$ cat src/rtl/def_ex_pkg.sv
// Shared definitions for the execute-side pipeline stages.
// Holds datapath widths, one-hot opcode bit positions and the register-read
// squash state encoding.
package def_ex;

  localparam int unsigned DW   = 16;  // data / PC / instruction width
  localparam int unsigned NREG = 8;   // general-purpose registers
  localparam int unsigned RIW  = 3;   // register index width
  localparam int unsigned OHW  = 26;  // one-hot opcode width

  // One-hot opcode bit positions
  localparam int unsigned ADD = 0;
  localparam int unsigned ADC = 1;
  localparam int unsigned ADZ = 2;
  localparam int unsigned ADI = 3;
  localparam int unsigned NDU = 4;
  localparam int unsigned NDC = 5;
  localparam int unsigned NDZ = 6;
  localparam int unsigned LHI = 7;
  localparam int unsigned LW  = 8;
  localparam int unsigned SW  = 9;
  localparam int unsigned LM  = 10;
  localparam int unsigned SM  = 11;
  localparam int unsigned BEQ = 12;
  localparam int unsigned JAL = 13;
  localparam int unsigned JLR = 14;

  // Squash state encoding
  localparam logic [0:0] StIdle   = 1'b0;
  localparam logic [0:0] StSquash = 1'b1;

endpackage

$ cat src/rtl/rr_fwd_mux.sv
// Operand select for one source register.
// Priority: r0 -> 0, then EX, MEM, WB forwarding, then the register file.
//   idx_i        source register index
//   *_rd_idx_i   destination index of each later stage
//   *_val_i      result value of each later stage
//   rf_val_i     register-file read of idx_i
//   operand_o    selected operand
module rr_fwd_mux
  import def_ex::*;
(
  input  logic [RIW-1:0] idx_i,
  input  logic [RIW-1:0] ex_rd_idx_i,
  input  logic [DW-1:0]  ex_val_i,
  input  logic [RIW-1:0] mem_rd_idx_i,
  input  logic [DW-1:0]  mem_val_i,
  input  logic [RIW-1:0] wb_rd_idx_i,
  input  logic [DW-1:0]  wb_val_i,
  input  logic [DW-1:0]  rf_val_i,
  output logic [DW-1:0]  operand_o
);

  always_comb begin
    operand_o = rf_val_i;
    if (idx_i == '0) begin
      operand_o = '0;
    end else if (idx_i == ex_rd_idx_i) begin
      operand_o = ex_val_i;
    end else if (idx_i == mem_rd_idx_i) begin
      operand_o = mem_val_i;
    end else if (idx_i == wb_rd_idx_i) begin
      operand_o = wb_val_i;
    end
  end

endmodule

$ cat src/rtl/regread.sv
// Register-read stage: register file, operand forwarding, load-use stall,
// wrong-path squash after a taken branch, and the RR/EX pipeline register.
//   clk_i, rst_i          clock, asynchronous active-low reset
//   opcode_*_i, one_hot_i, imm_val_i, dec_*_idx_i   decode slot
//   load_en_i             instruction in EX is a load
//   branch_*_i            redirect from a later stage
//   ex/mem/wb_*_i         later-stage results for forwarding; WB writes the file
//   *_o, operand_val_a/b  RR/EX pipeline register
//   mem_stall_o           combinational load-use stall request
module regread
  import def_ex::*;
(
  input  logic           clk_i,
  input  logic           rst_i,
  input  logic           opcode_valid_i,
  input  logic [DW-1:0]  opcode_pc_i,
  input  logic [DW-1:0]  opcode_instr_i,
  input  logic [OHW-1:0] one_hot_i,
  input  logic [DW-1:0]  imm_val_i,
  input  logic           load_en_i,
  input  logic [RIW-1:0] dec_rd_idx_i,
  input  logic [RIW-1:0] dec_ra_idx_i,
  input  logic [RIW-1:0] dec_rb_idx_i,
  input  logic           branch_valid_i,
  input  logic [1:0]     branch_type_i,
  input  logic [DW-1:0]  branch_pc_i,
  input  logic [DW-1:0]  ex_val_i,
  input  logic [RIW-1:0] ex_rd_idx_i,
  input  logic [DW-1:0]  mem_val_i,
  input  logic [RIW-1:0] mem_rd_idx_i,
  input  logic [DW-1:0]  wb_val_i,
  input  logic [RIW-1:0] wb_rd_idx_i,
  output logic           opcode_valid_o,
  output logic [DW-1:0]  opcode_pc_o,
  output logic [DW-1:0]  opcode_instr_o,
  output logic [OHW-1:0] one_hot_o,
  output logic [DW-1:0]  operand_val_a,
  output logic [DW-1:0]  operand_val_b,
  output logic [RIW-1:0] exec_rd_idx_o,
  output logic [DW-1:0]  imm_val_o,
  output logic           mem_stall_o
);

  // Branch kind is reserved for future use
  logic unused_branch_type;
  assign unused_branch_type = ^branch_type_i;

  // Register file; entry 0 is never written so it stays 0 after reset
  logic [DW-1:0] gpr [0:NREG-1];

  always_ff @(posedge clk_i or negedge rst_i) begin
    if (!rst_i) begin
      for (int i = 0; i < NREG; i++) gpr[i] <= '0;
    end else if (wb_rd_idx_i != '0) begin
      gpr[wb_rd_idx_i] <= wb_val_i;
    end
  end

  logic [DW-1:0] opnd_a, opnd_b;

  rr_fwd_mux u_fwd_a (
    .idx_i       (dec_ra_idx_i),
    .ex_rd_idx_i (ex_rd_idx_i),
    .ex_val_i    (ex_val_i),
    .mem_rd_idx_i(mem_rd_idx_i),
    .mem_val_i   (mem_val_i),
    .wb_rd_idx_i (wb_rd_idx_i),
    .wb_val_i    (wb_val_i),
    .rf_val_i    (gpr[dec_ra_idx_i]),
    .operand_o   (opnd_a)
  );

  rr_fwd_mux u_fwd_b (
    .idx_i       (dec_rb_idx_i),
    .ex_rd_idx_i (ex_rd_idx_i),
    .ex_val_i    (ex_val_i),
    .mem_rd_idx_i(mem_rd_idx_i),
    .mem_val_i   (mem_val_i),
    .wb_rd_idx_i (wb_rd_idx_i),
    .wb_val_i    (wb_val_i),
    .rf_val_i    (gpr[dec_rb_idx_i]),
    .operand_o   (opnd_b)
  );

  // Both sources compared regardless of opcode: conservative but safe
  assign mem_stall_o = opcode_valid_i & load_en_i & (ex_rd_idx_i != '0) &
                       ((dec_ra_idx_i == ex_rd_idx_i) | (dec_rb_idx_i == ex_rd_idx_i));

  // Squash FSM
  logic [0:0]    state_q, state_d;
  logic [DW-1:0] target_q, target_d;
  logic          pc_match, accept, load;

  assign pc_match = (opcode_pc_i == target_q);

  always_comb begin
    state_d  = state_q;
    target_d = target_q;
    if (branch_valid_i) begin
      state_d  = StSquash;
      target_d = branch_pc_i;
    end else if (state_q == StSquash && opcode_valid_i && pc_match && !mem_stall_o) begin
      // Target reached and consumed; a stalled target stays pending until it moves on
      state_d = StIdle;
    end
  end

  assign accept = !branch_valid_i && (state_q == StIdle || pc_match);
  assign load   = accept && !mem_stall_o;

  always_ff @(posedge clk_i or negedge rst_i) begin
    if (!rst_i) begin
      state_q  <= StIdle;
      target_q <= '0;
    end else begin
      state_q  <= state_d;
      target_q <= target_d;
    end
  end

  // RR/EX pipeline register; data fields hold while a bubble is issued
  logic           valid_q;
  logic [DW-1:0]  pc_q, instr_q, imm_q, opa_q, opb_q;
  logic [OHW-1:0] one_hot_q;
  logic [RIW-1:0] rd_q;

  always_ff @(posedge clk_i or negedge rst_i) begin
    if (!rst_i) begin
      valid_q   <= 1'b0;
      pc_q      <= '0;
      instr_q   <= '0;
      one_hot_q <= '0;
      opa_q     <= '0;
      opb_q     <= '0;
      rd_q      <= '0;
      imm_q     <= '0;
    end else begin
      valid_q <= load & opcode_valid_i;
      if (load) begin
        pc_q      <= opcode_pc_i;
        instr_q   <= opcode_instr_i;
        one_hot_q <= one_hot_i;
        opa_q     <= opnd_a;
        opb_q     <= opnd_b;
        rd_q      <= dec_rd_idx_i;
        imm_q     <= imm_val_i;
      end
    end
  end

  assign opcode_valid_o = valid_q;
  assign opcode_pc_o    = pc_q;
  assign opcode_instr_o = instr_q;
  assign one_hot_o      = one_hot_q;
  assign operand_val_a  = opa_q;
  assign operand_val_b  = opb_q;
  assign exec_rd_idx_o  = rd_q;
  assign imm_val_o      = imm_q;

endmodule

$ cat config.mk
export PLATFORM = asap7
export DESIGN_NAME = regread
export DESIGN_NICKNAME = d
export VERILOG_FILES = /design/src/rtl/def_ex_pkg.sv /design/src/rtl/rr_fwd_mux.sv /design/src/rtl/regread.sv
export SDC_FILE = /design/constraint.sdc
export NUM_CORES = 1
export LEC_CHECK = 0
export BUFFER_PORTS_ARGS = -buffer_cell BUFx4_ASAP7_75t_R
export CAP_MARGIN = 25
export CORE_MARGIN = 1.2
export CORE_UTILIZATION = 60
export CORNER = BC
export CTS_BUF_LIST = BUFx16f_ASAP7_75t_R
export DETAILED_ROUTE_END_ITERATION = 7
export GPL_ROUTABILITY_DRIVEN = 0
export PLACE_DENSITY = 0.95
export REMOVE_ABC_BUFFERS = 1
export SYNTH_ARGS = -nofsm -noshare
export SYNTH_HDL_FRONTEND = slang
export SYNTH_SLANG_ARGS = --single-unit
export TNS_END_PERCENT = 10
$ cat constraint.sdc
# times in ps, capacitances in fF
create_clock -name clk_i -period 560 [get_ports clk_i]
set_clock_uncertainty 20 [all_clocks]
set_input_delay 84 -clock clk_i [delete_from_list [all_inputs] [get_ports clk_i]]
set_output_delay 84 -clock clk_i [all_outputs]
set_load 0.5 [all_outputs]
==> out/results.md, run 1 <==
| Quantity | Reported | Unit |
|:---|:---|:---|
| Crit path capture type | flop | - |
| Number of buffers between clock root and the deepest sink | 3 | - |
| Worst VDD drop | 3.42 | mV |
| Critical path data required time | 576 | ps |
| Count of input and output buffers | 271 | - |
| CTS clk-pin slew, worst paths | 17 | ps |
| Area of the multi-input gates | 89.4 | sq um |
| Fill cell count | 1346 | - |
| Global route total overflow | 0 | - |
| Cell count after synthesis | 1441 | - |
| Nets | 2022 | - |
| Largest family of logic cells by synthesized area | compound AO/OA/AOI/OAI gates | - |
| Count of vias placed by the detailed router | 15900 | - |
| Number of placement rows | 66 | - |
| Initial cell density of the core | 61.3 | % |
| Dominant synthesized flop cell | DFFASRHQNx1_ASAP7_75t_R | - |
| Area of the mapped netlist | 197 | sq um |
| Via count of the first global-routing pass | 14300 | - |
| Count of nets left with antenna violations after detail routing | 0 | - |
| Number of distinct library cell variants in the gate-level netlist after synthesis | 31 | - |
| DRC violation count after routing | 0 | - |
| Die X-Extent | 20.5 | um |
| Library cell contributing the largest single delay on the critical path | NAND2x2_ASAP7_75t_R | - |
| Area growth syn-to-layout | 20.8 | % |
| Storage cell area | 90.6 | sq um |
| Cts bufs inserted | 14 | - |
| Average detailed-routed wire length per instance | 2.66 | um |
| List of cells traversed by the critical path | BUFx4, XNOR2x2, AND3x1, OAI21x1, AND2x4, NAND2x2, BUFx3, AO21x1 | - |
| Pin count of the biggest net entering global routing | 115 | - |
| Relative slew margins | 45.1 | % |
| Cell chosen for the clock root | BUFx16f_ASAP7_75t_R | - |
| Number of ports placed on the die boundary | 274 | - |
| Total core area | 321 | sq um |
| XOR/XNOR Fraction of Synth Area | 2.84 | % |
| Synth Register Bits | 239 | - |
| Max-Cap Viols | 0 | - |
| Setup repair after global routing missed its margin | no | - |
| Mean instance size in the synthesized netlist | 0.137 | sq um |
| Final wirelength | 5320 | um |
| Startpoint type of the worst setup path | primary input | - |
| Summed area of non-filler cells in the final layout | 238 | sq um |
| Detailed-route vias per instance | 7.98 | - |
| Synthesized-area fraction occupied by adder cells | 0 | % |
| Power density over cell area | 6190 | nW/um^2 |
| Max Fclk | 2.52 | GHz |
| Compound-cell area share of the yosys netlist | 27.0 | % |
| FFs w/ async S/R, synth | 100 | % |
| Area of placed instances | 232 | sq um |
| Simple-Gate Fraction of Synth Area | 15.5 | % |
| Clock latency at the later pin of the worst-skew pair | 55 | ps |
| Final critical path time including I/O delays and setup | 396 | ps |
| Setup slack on the worst flop-to-flop path | 222 | ps |
| Total setup violations reported at the end of the flow | 0 | - |
| ANT cells | 0 | - |
| Hold Worst Slack | 16.6 | ps |
| CTS Hold Buffers Added | 0 | - |
| Outcome | complete, no violations | - |
| Least-Margin Pin Slew | 176 | ps |
| Die area | 421 | sq um |
| Setup TNS after final layout | 0 | ps |
| Clock sink count | 239 | - |
| Place WS | 130 | ps |
| Source of the worst register-to-register timing path | target_q[9] | - |
| Longest individual stage delay on the worst path | 75 | ps |
| Ratio of cells with drive above 1 in the final layout | 25.8 | % |
| First-pass GRT wire length | 8030 | um |
| Static leakage | 123 | nW |
| First drt pass iteration count | 5 | - |
| Max Fanout on Critical Path | 79 | - |
| DP HPWL | 3590 | um |
| Period utilisation layout | 70.8 | % |
| Die Ht | 20.5 | um |
| GR Util All Layers | 14.7 | % |
| Clock tree from TritonCTS | built | - |
| CTS H-tree lvls | 1 | - |
| Min-Delay Path Class | primary input to async pin | - |
| Slew Viols, Final | 0 | - |
| Fraction of the yosys area taken by sequential cells | 46.0 | % |
| Count of cells along the worst register-to-register path | 7 | - |
| Final setup slack of the worst path | 164 | ps |
| Warning count from the yosys run | 1 | - |
| Final Hold Viols | 0 | - |
| Iter 0 DRT Violations | 443 | - |
| Type of the setup path with the least slack | primary input to flop | - |
| Worst endpoint data arrival time | 412 | ps |
| Capture instance of the worst register-to-register path | imm_val_o[2] | - |
| Number of post-CTS setup repair buffers | 0 | - |
| Resize count post-CTS | 0 | - |
## registers in the layout, summed over array words and instances, names as in the netlist
register and count:
state_q 1, opcode_valid_o 1, opcode_pc_o 16, operand_val_a 16, operand_val_b 16, opcode_instr_o 16
one_hot_o 26, imm_val_o 16, gpr 112, target_q 16, exec_rd_idx_o 3
## cell type report
| cell class | instances | area share, % |
|---|---|---|
| clock buffer | 15 | 2.02 |
| clock inverter | 8 | 0.214 |
| inverter | 170 | 3.12 |
| multi-input combinational | 903 | 37.5 |
| sequential | 239 | 38.1 |
| tap | 132 | 1.62 |
| tie | 239 | 4.39 |
| timing repair buffer | 292 | 13.0 |
## Yosys cell counts, types with 2 or more instances
cell type	number	area (sq um)
BUFx4f_ASAP7_75t_R	2	0.233
DFFASRHQNx1_ASAP7_75t_R	239	90.6
BUFx3_ASAP7_75t_R	15	1.31
OR3x1_ASAP7_75t_R	7	0.612
NAND2x1_ASAP7_75t_R	36	3.15
OAI21x1_ASAP7_75t_R	32	3.73
AO221x1_ASAP7_75t_R	32	4.67
AND3x1_ASAP7_75t_R	89	7.79
XNOR2x2_ASAP7_75t_R	10	1.60
AND4x1_ASAP7_75t_R	3	0.306
AO32x1_ASAP7_75t_R	32	3.73
NOR3x1_ASAP7_75t_R	2	0.321
NAND3x1_ASAP7_75t_R	4	0.642
XOR2x2_ASAP7_75t_R	14	2.25
BUFx2_ASAP7_75t_R	110	8.02
OA211x2_ASAP7_75t_R	36	4.20
INVx1_ASAP7_75t_R	170	7.44
AO21x1_ASAP7_75t_R	329	28.8
AND2x2_ASAP7_75t_R	37	3.24
XNOR2x1_ASAP7_75t_R	2	0.350
NOR2x1_ASAP7_75t_R	157	13.7
XOR2x1_ASAP7_75t_R	8	1.40
OA22x2_ASAP7_75t_R	30	4.37
OA21x2_ASAP7_75t_R	37	3.78
AND5x1_ASAP7_75t_R	2	0.233
## worst max-delay path by stage
stage / from / to / slack (ps) / cells after the start
floorplan: opcode_pc_i[12] / operand_val_a[0] / 52 / 6
global placement: dec_ra_idx_i[1] / imm_val_o[5] / 135 / 8
detailed placement: dec_rb_idx_i[1] / one_hot_o[8] / 130 / 8
CTS: dec_rb_idx_i[1] / one_hot_o[8] / 185 / 8
global route: dec_ra_idx_i[1] / one_hot_o[8] / 159 / 8
finish: dec_ra_idx_i[1] / imm_val_o[2] / 164 / 8
## cells by family after synthesis
logic type | after synthesis
AO/OA/AOI/OAI | 528
AND/OR/NAND/NOR | 341
buffers and inverters | 298
flip-flops | 239
XOR/XNOR | 34
other | 1
## per-layer routing
| layer | track usage (%) | wire, um |
|---|---|---|
| M2 | 34.4 | 1490 |
| M3 | 29.9 | 2560 |
| M4 | 4.91 | 1110 |
| M5 | 2.72 | 155 |
| M6 | 0 | 0 |
| M7 | 0 | 0 |
## worst max-delay path, delay by kind of cell
kind	cells	cell delay (ps)
AO/OA/AOI/OAI	2	37
XOR/XNOR	1	35
buffers and inverters	2	73
AND/OR/NAND/NOR	3	143
## placed cells by master (no fill, tap or decap), types with 4 or more instances in the layout
cell type,instances
AND2x2_ASAP7_75t_R,37
AND3x1_ASAP7_75t_R,89
AO21x1_ASAP7_75t_R,328
AO221x1_ASAP7_75t_R,32
AO32x1_ASAP7_75t_R,32
BUFx12f_ASAP7_75t_R,4
BUFx16f_ASAP7_75t_R,16
BUFx3_ASAP7_75t_R,9
BUFx4_ASAP7_75t_R,270
BUFx6f_ASAP7_75t_R,4
DFFASRHQNx1_ASAP7_75t_R,239
INVx1_ASAP7_75t_R,172
NAND2x1_ASAP7_75t_R,36
NAND3x1_ASAP7_75t_R,4
NOR2x1_ASAP7_75t_R,157
OA211x2_ASAP7_75t_R,36
OA21x2_ASAP7_75t_R,37
OA22x2_ASAP7_75t_R,30
OAI21x1_ASAP7_75t_R,32
OR3x1_ASAP7_75t_R,7
TIEHIx1_ASAP7_75t_R,239
XNOR2x2_ASAP7_75t_R,10
XOR2x1_ASAP7_75t_R,8
XOR2x2_ASAP7_75t_R,14
## where the power goes
part / internal, mW / switching, mW
Combinational: 0.224 / 0.198
Sequential: 0.515 / 0.0570
Clock: 0.251 / 0.231
## per-stage QoR
step	total power [mW]	instances	util [%]
after global routing	1.51	1998	74.1
after floorplan	0.867	1551	-
final	1.47	1998	74.1
after detailed placement	0.993	1971	72.1
after CTS	1.46	1994	73.7
after global placement	0.982	1966	71.8
Power figures use the tool's default switching activity.
==> run 2, diff against run 1 <==
--- a/config.mk
+++ b/config.mk
@@ -5,15 +5,16 @@
 export SDC_FILE = /design/constraint.sdc
 export NUM_CORES = 1
 export LEC_CHECK = 0
+export ABC_AREA = 1
 export BUFFER_PORTS_ARGS = -buffer_cell BUFx4_ASAP7_75t_R
 export CAP_MARGIN = 25
 export CORE_MARGIN = 1.2
-export CORE_UTILIZATION = 60
+export CORE_UTILIZATION = 52
 export CORNER = BC
 export CTS_BUF_LIST = BUFx16f_ASAP7_75t_R
 export DETAILED_ROUTE_END_ITERATION = 7
 export GPL_ROUTABILITY_DRIVEN = 0
-export PLACE_DENSITY = 0.95
+export PLACE_DENSITY = 0.88
 export REMOVE_ABC_BUFFERS = 1
 export SYNTH_ARGS = -nofsm -noshare
 export SYNTH_HDL_FRONTEND = slang
==> constraint.sdc (replaced) <==
# times in ps, capacitances in fF
create_clock -name clk_i -period 320 [get_ports clk_i]
set_clock_uncertainty 20 [all_clocks]
set_input_delay 48 -clock clk_i [delete_from_list [all_inputs] [get_ports clk_i]]
set_output_delay 48 -clock clk_i [all_outputs]
set_load 0.5 [all_outputs]
==> run 2 against run 1 <==
The run now ends with negative hold slack unresolved. Critical endpoint is now imm_val_o[7]. Critical path type is now flop to flop. Die area up 21%. Flip-flop and latch count unchanged. Power up 92%. Clock power up 85%. Final cell count up 18%. Via count up 7.1%.
==> out/results.md, run 2 <==
| Quantity | Reported | Unit | vs previous |
|:---|:---|:---|:---|
| Outcome | finished, violations left | - |  |
| Failing checks | negative hold slack | - |  |
| Storage cell area | 90.6 | sq um | unchanged |
| Initial cell density of the core | 52.8 | % | -8.5 points |
| Max Fclk | 3.40 | GHz |  |
| Total placed cells including tap cells | 2157 | - | +9.4% |
| Largest register FFs | 112 | - | unchanged |
| Cell chosen for the clock root | BUFx16f_ASAP7_75t_R | - |  |
| Average detailed-routed wire length per instance | 2.44 | um | -8.3% |
| Clock latency at the later pin of the worst-skew pair | 56 | ps | about the same |
| Number of placement rows | 74 | - | +12% |
| GR Util All Layers | 13.4 | % | -1.3 points |
| Fraction of the yosys area taken by sequential cells | 42.6 | % | -3.3 points |
| Warning count from the yosys run | 1 | - | unchanged |
| Startpoint type of the worst setup path | flop | - |  |
| Fill cell count | 1660 | - | +23% |
| Detailed-route vias per instance | 7.23 | - | -9.5% |
| Nets | 2369 | - | +17% |
| Total setup violations reported at the end of the flow | 0 | - | unchanged |
| Period utilisation layout | 92.0 | % |  |
| Count of nets left with antenna violations after detail routing | 0 | - | unchanged |
| M3 routed WL | 2950 | um | +15% |
| Dominant synthesized flop cell | DFFASRHQNx1_ASAP7_75t_R | - |  |
| Type of the setup path with the least slack | flop to flop | - |  |
| Most frequent standard cell in the layout excluding fill and tap cells | BUFx4_ASAP7_75t_R | - |  |
| Crit path capture type | flop | - |  |
| Int Power | 1.89 | mW | +91% |
| Fraction of power consumed by the clock network | 31.5 | % | -1.2 points |
| FFs w/ async S/R, synth | 100 | % | unchanged |
| Area of the mapped netlist | 213 | sq um | +7.8% |
| Hold Worst Slack | -0.938 | ps | -17.6 ps |
| Max-Cap Viols | 0 | - | unchanged |
| Post-layout instance count excluding filler cells | 2363 | - | +18% |
| Crit-path most repeated cell | NOR2x1_ASAP7_75t_R | - |  |
| Ratio of cells with drive above 1 in the final layout | 34.9 | % | +9.1 points |
| Summed area of non-filler cells in the final layout | 271 | sq um | +14% |
| DP HPWL | 3800 | um | +5.7% |
| Area of placed instances | 252 | sq um | +8.7% |
| Number of ports placed on the die boundary | 274 | - | unchanged |
| Least-Margin Pin Slew | 145 | ps | -30.5 ps |
| CTS H-tree lvls | 1 | - | unchanged |
| Cell with the most instances after synthesis | AO21x1_ASAP7_75t_R | - |  |
| Via count of the first global-routing pass | 15700 | - | +9.6% |
| ANT cells | 0 | - | unchanged |
| Worst VDD drop | 6.26 | mV | +83% |
| Number of post-CTS setup repair buffers | 0 | - | unchanged |
| Post-synthesis cell type with the largest combined area | DFFASRHQNx1_ASAP7_75t_R | - |  |
| Clock tree from TritonCTS | built | - |  |
| Mean instance size in the synthesized netlist | 0.137 | sq um | +0.39% |
| Static leakage | 158 | nW | +29% |
| Count of vias placed by the detailed router | 17100 | - | +7.1% |
| M4 Wirelength | 945 | um | -15% |
| Top register by number of flip-flops | gpr | - |  |
| Part of the total power dissipated in combinational logic | 28.5 | % | about the same |
| Iter 0 DRT Violations | 408 | - | -7.9% |
| Place WS | 32.1 | ps | -98.2 ps |
| Relative slew margins | 54.6 | % | +9.5 points |
| Most used standard cells in the synthesized netlist | AO21x1_ASAP7_75t_R (256), DFFASRHQNx1_ASAP7_75t_R (239), INVx1_ASAP7_75t_R (187) | - |  |
| Critical path data required time | 338 | ps | -238 ps |
| Library cell contributing the largest single delay on the critical path | DFFASRHQNx1_ASAP7_75t_R | - |  |
| Biggest area contributors in the synthesized netlist | DFFASRHQNx1_ASAP7_75t_R (43%), AO21x1_ASAP7_75t_R (11%), OA21x2_ASAP7_75t_R (7.2%), NOR2x1_ASAP7_75t_R (6.3%), NAND2x1_ASAP7_75t_R (5.5%) | - |  |
| Yosys top cell area share | 42.6 | % | -3.3 points |
| Power density over cell area | 10400 | nW/um^2 | +69% |
| Cell count after synthesis | 1548 | - | +7.4% |
| Die X-Extent | 22.6 | um | +10% |
| Switching portion of total power | 33.2 | % | +0.30 points |
| Final setup slack of the worst path | 25.6 | ps | -138 ps |
| Cts bufs inserted | 15 | - | +1 |
| List of cells traversed by the critical path | XNOR2x2, NOR2x1, NAND2x1, NOR2x1, AOI21x1, NOR2x2, BUFx24, NOR2x1, AO21x1 | - |  |
| Longest individual stage delay on the worst path | 47 | ps | -29 ps |
| Highest-count cells in the layout ignoring fill and taps | BUFx4_ASAP7_75t_R (270), AO21x1_ASAP7_75t_R (256), DFFASRHQNx1_ASAP7_75t_R (239), TIEHIx1_ASAP7_75t_R (239), INVx1_ASAP7_75t_R (188) | - |  |
| CTS clk-pin slew, worst paths | 21 | ps | +5 ps |
| Final critical path time including I/O delays and setup | 294 | ps |  |
| DRC violation count after routing | 0 | - | unchanged |
| Clock sink count | 239 | - | unchanged |
| Relative contribution of sequential cells to total power | 40.1 | % | +1.3 points |
| M2 WL | 1730 | um | +16% |
| Final Hold Viols | 2 | - | +2 |
| Area of the multi-input gates | 104 | sq um | +17% |
| Total core area | 402 | sq um | +25% |
| Max Fanout on Critical Path | 84 | - | +6.3% |
| Number of buffers between clock root and the deepest sink | 3 | - | unchanged |
| Worst endpoint data arrival time | 312 | ps | -100 ps |
| Slew Viols, Final | 0 | - | unchanged |
| Die Ht | 22.6 | um | +10% |
| Number of distinct library cell variants in the gate-level netlist after synthesis | 32 | - | +3.2% |
| Net switching power of the design | 0.941 | mW | +94% |
| First drt pass iteration count | 4 | - | -1 |
| Synth Register Bits | 239 | - | unchanged |
| Die area | 512 | sq um | +21% |
| Count of input and output buffers | 271 | - | unchanged |
| Global route total overflow | 0 | - | unchanged |
| Final wirelength | 5760 | um | +8.4% |
| Area growth syn-to-layout | 27.5 | % |  |
| Pin count of the biggest net entering global routing | 85 | - | -26% |
| First-pass GRT wire length | 8770 | um | +9.2% |
| Setup repair after global routing missed its margin | no | - |  |
| Min-Delay Path Class | primary input to flop | - |  |
==> run 2: power by group through the flow <==
stage                     clock network [mW]  logic [mW]  registers [mW]
after floorplan                            0       0.550            1.14
after global placement                     0       0.733            1.15
after detailed placement                   0       0.743            1.15
after CTS                              0.893       0.792            1.13
after global routing                   0.925       0.835            1.14
final                                  0.891       0.806            1.13
==> run 2: worst max-delay path, delay by kind of cell, from the launching register on <==
family,cells,cell delay [ps]
AO/OA/AOI/OAI,2,32
XOR/XNOR,1,24
buffers and inverters,1,29
flip-flops,1,47
AND/OR/NAND/NOR,5,75
==> run 2: worst paths after layout <==
path	start	end	slack (ps)	cells after the start
min reg2reg	state_q	state_q	22	1
max in group asynchronous	rst_i	gpr[32]	192	5
min in group asynchronous	rst_i	gpr[64]	8	4
max	target_q[13]	imm_val_o[7]	26	9
min	mem_val_i[15]	operand_val_a[15]	-0.9	4
max reg2reg	target_q[13]	imm_val_o[7]	26	9
==> run 2: layout make-up <==
class | instances | area share, %
Multi-Input combinational cell | 1013 | 38.5
Sequential cell | 239 | 33.4
Timing Repair Buffer | 508 | 17.3
Tie cell | 239 | 3.86
Inverter | 190 | 3.10
Clock buffer | 15 | 1.78
Tap cell | 148 | 1.59
Clock inverter | 11 | 0.420
==> run 2: cell families (layout without fill, tap and decap cells) <==
family / Yosys count / in the layout / synth area share (%)
DFF: 239 / 239 / 42.6
other: 1 / 239 / 0.0206
AOI/OAI and AO/OA: 600 / 600 / 28.8
and+or+nand+nor: 379 / 379 / 17.7
xor gates and xnor gates: 34 / 34 / 2.58
buffers and inverters: 295 / 724 / 8.31
==> run 2: metal layers <==
layer / share of wire, % / GRT usage (%) / up-vias
M6: 0 / 0 / 0
M1: - / - / 6086
M2: 30 / 29.9 / 9266
M3: 51 / 29.0 / 1591
M4: 16 / 4.10 / 132
M5: 2.5 / 2.03 / 0
M7: 0 / 0 / -
==> run 2: timing repair <==
| action | in CTS | in global routing |
|---|---|---|
| hold buffers | 172 | 8 |
| gates resized for setup | 0 | 0 |
| hold endpoints to repair | 237 | 8 |
==> run 2: per-stage QoR <==
stage               setup TNS, ps  utilization, %  total power [mW]
finish                          0            67.4              2.83
global route                    0            67.4              2.90
CTS                             0            67.2              2.82
detailed placement              0            62.6              1.90
global placement                0            62.6              1.88
floorplan                  -19892               -              1.69
==> run 3, diff against run 2 <==
--- a/config.mk
+++ b/config.mk
@@ -14,7 +14,7 @@
 export CTS_BUF_LIST = BUFx16f_ASAP7_75t_R
 export DETAILED_ROUTE_END_ITERATION = 7
 export GPL_ROUTABILITY_DRIVEN = 0
-export PLACE_DENSITY = 0.88
+export PLACE_DENSITY_LB_ADDON = 0.1
 export REMOVE_ABC_BUFFERS = 1
 export SYNTH_ARGS = -nofsm -noshare
 export SYNTH_HDL_FRONTEND = slang
==> run 3 against run 2 <==
Via count shrank 4.2%. Setup slack gained 29 ps. The flow now finishes without violations. Critical path type unchanged. Die area is the same. Global-route usage shrank 0.69 points.
==> out/results.md, run 3 (synthesized netlist as in run 2, its figures left out) <==
| Quantity | Reported | Unit | vs previous |
|:---|:---|:---|:---|
| Largest register FFs | 112 | - | unchanged |
| Library cell contributing the largest single delay on the critical path | DFFASRHQNx1_ASAP7_75t_R | - |  |
| Count of buffering cells on the critical path with inverters included | 1 | - | unchanged |
| ANT cells | 0 | - | unchanged |
| Instance count along the most critical hold path | 4 | - | unchanged |
| Global route total overflow | 0 | - | unchanged |
| Die X-Extent | 22.6 | um | unchanged |
| Number of post-CTS setup repair buffers | 0 | - | unchanged |
| Final Hold Viols | 0 | - | -2 |
| Post-layout instance count excluding filler cells | 2322 | - | -1.7% |
| Min-Delay Path Class | primary input to flop | - |  |
| First-pass GRT wire length | 8280 | um | -5.6% |
| Fill cell count | 2123 | - | +28% |
| Worst path top cell family by delay | simple AND/OR/NAND/NOR gates | - |  |
| Setup slack on the worst flop-to-flop path | 55 | ps | +29 ps |
| Max Fanout on Critical Path | 54 | - | -36% |
| Die area | 512 | sq um | unchanged |
| Clock latency at the later pin of the worst-skew pair | 55 | ps | about the same |
| Clock tree from TritonCTS | built | - |  |
| GR Util All Layers | 12.7 | % | -0.69 points |
| Max-Cap Viols | 0 | - | unchanged |
| Area growth syn-to-layout | 26.0 | % |  |
| Count of cells along the worst register-to-register path | 9 | - | unchanged |
| Ratio of cells with drive above 1 in the final layout | 33.6 | % | -1.2 points |
| Startpoint type of the worst setup path | flop | - |  |
| Type of the setup path with the least slack | flop to flop | - |  |
| Final wirelength | 5430 | um | -5.9% |
| DP HPWL | 3810 | um | +0.45% |
| Initial cell density of the core | 52.8 | % | unchanged |
| Worst VDD drop | 4.29 | mV | -31% |
| Iter 0 DRT Violations | 287 | - | -30% |
| Highest-count cells in the layout ignoring fill and taps | BUFx4_ASAP7_75t_R (270), AO21x1_ASAP7_75t_R (256), DFFASRHQNx1_ASAP7_75t_R (239), TIEHIx1_ASAP7_75t_R (239), INVx1_ASAP7_75t_R (188) | - |  |
| Final setup slack of the worst path | 54.8 | ps | +29.3 ps |
| Source of the worst register-to-register timing path | target_q[11] | - |  |
| Final Util | 66.6 | % | -0.78 points |
| Nets | 2330 | - | -1.6% |
| Slew Viols, Final | 0 | - | unchanged |
| Total core area | 402 | sq um | unchanged |
| Resize count post-CTS | 0 | - | unchanged |
| Via count of the first global-routing pass | 14800 | - | -6.0% |
| Relative slew margins | 52.8 | % | -1.8 points |
| Die Ht | 22.6 | um | unchanged |
| Final critical path time including I/O delays and setup | 265 | ps | -29.3 ps |
| Capture instance of the worst register-to-register path | opcode_instr_o[5] | - |  |
| Max Fclk | 3.77 | GHz | +11% |
| DRC violation count after routing | 0 | - | unchanged |
| Total placed cells including tap cells | 2161 | - | +0.19% |
| Startpoint of the most critical hold path | mem_val_i[2] | - |  |
| Setup repair after global routing missed its margin | no | - |  |
| Crit-path most repeated cell | NOR2x1_ASAP7_75t_R | - |  |
| Worst Hold Endpoint | operand_val_a[2] | - |  |
| Detailed-route vias per instance | 7.04 | - | -2.5% |
| Power density over cell area | 10400 | nW/um^2 | -0.29% |
| Worst endpoint data arrival time | 283 | ps | -29 ps |
| Period utilisation layout | 82.9 | % | -9.1 points |
| Top register by number of flip-flops | gpr | - |  |
| CTS clk-pin slew, worst paths | 18 | ps | -3 ps |
| CTS H-tree lvls | 1 | - | unchanged |
| Number of buffers between clock root and the deepest sink | 3 | - | unchanged |
| Longest individual stage delay on the worst path | 47 | ps | about the same |
| Average detailed-routed wire length per instance | 2.34 | um | -4.2% |
| Outcome | complete, no violations | - |  |
| Total setup violations reported at the end of the flow | 0 | - | unchanged |
| Number of ports placed on the die boundary | 274 | - | unchanged |
| Crit path capture type | flop | - |  |
| Number of placement rows | 74 | - | unchanged |
| Count of input and output buffers | 271 | - | unchanged |
| Count of vias placed by the detailed router | 16400 | - | -4.2% |
| CTS Hold Buffers Added | 133 | - | -23% |
| Place WS | 32.0 | ps | -0.143 ps |
| Most frequent standard cell in the layout excluding fill and tap cells | BUFx4_ASAP7_75t_R | - |  |
| Least-Margin Pin Slew | 151 | ps | +5.83 ps |
| List of cells traversed by the critical path | XNOR2x2, NOR2x1, NAND2x1, NOR2x1, AOI21x1, NOR2x2, BUFx6f, NOR2x1, AO21x1 | - |  |
| Critical path data required time | 338 | ps | about the same |
| Cell chosen for the clock root | BUFx16f_ASAP7_75t_R | - |  |
| Clock sink count | 239 | - | unchanged |
| Count of nets left with antenna violations after detail routing | 0 | - | unchanged |
| Cts bufs inserted | 15 | - | unchanged |
| Static leakage | 157 | nW | -0.91% |
| Pin count of the biggest net entering global routing | 55 | - | -35% |
| First drt pass iteration count | 4 | - | unchanged |
-- run 3: metal layers --
metal  global-route usage (%)  routed length (um)
M7                          0                   0
M3                       25.6                2600
M2                       31.1                1930
M5                       2.04                 145
M6                          0                   0
M4                       3.23                 749
-- run 3: area by class of cell --
cell class / instances / area, sq um / area share [%]
multi-input combinational: 1013 / 104 / 38.9
inverter: 190 / 8.40 / 3.13
tie: 239 / 10.5 / 3.90
clock buffer: 15 / 4.81 / 1.80
tap: 148 / 4.32 / 1.61
clock inverter: 9 / 0.685 / 0.256
timing repair buffer: 469 / 44.3 / 16.5
sequential: 239 / 90.6 / 33.8
-- run 3: power by group --
group	internal (mW)	switching, mW
combinational	0.395	0.397
sequential	1.04	0.0919
clock	0.443	0.422
total	1.88	0.911
-- run 3: worst max-delay path by stage --
stage,start,endpoint,slack [ps],cells past startpoint
after floorplan,ex_rd_idx_i[0],operand_val_a[15],-267,8
after global placement,dec_ra_idx_i[0],operand_val_a[2],35,9
after detailed placement,dec_ra_idx_i[0],operand_val_a[2],32,9
after CTS,target_q[13],one_hot_o[15],60,10
after global routing,target_q[13],opcode_instr_o[5],42,9
final,target_q[11],opcode_instr_o[5],55,9
-- run 3: worst reg2reg max path, delay by kind of cell (launching register included) --
kind            cells  stage delay, ps
compound gates      2              30
simple gates        5              88
xor+xnor            1              25
flops               1              47
buf+inv             1              39
-- run 3: stage by stage --
step                      TNS, ps  instance area, sq um  power (mW)  hold WS (ps)
after floorplan            -19892                   214        1.69          11.1
after global placement          0                   252        1.89          20.3
after detailed placement        0                   252        1.90          21.0
after CTS                       0                   268        2.79        0.0565
after global routing            0                   268        2.87         0.312
final                           0                   268        2.79          1.06
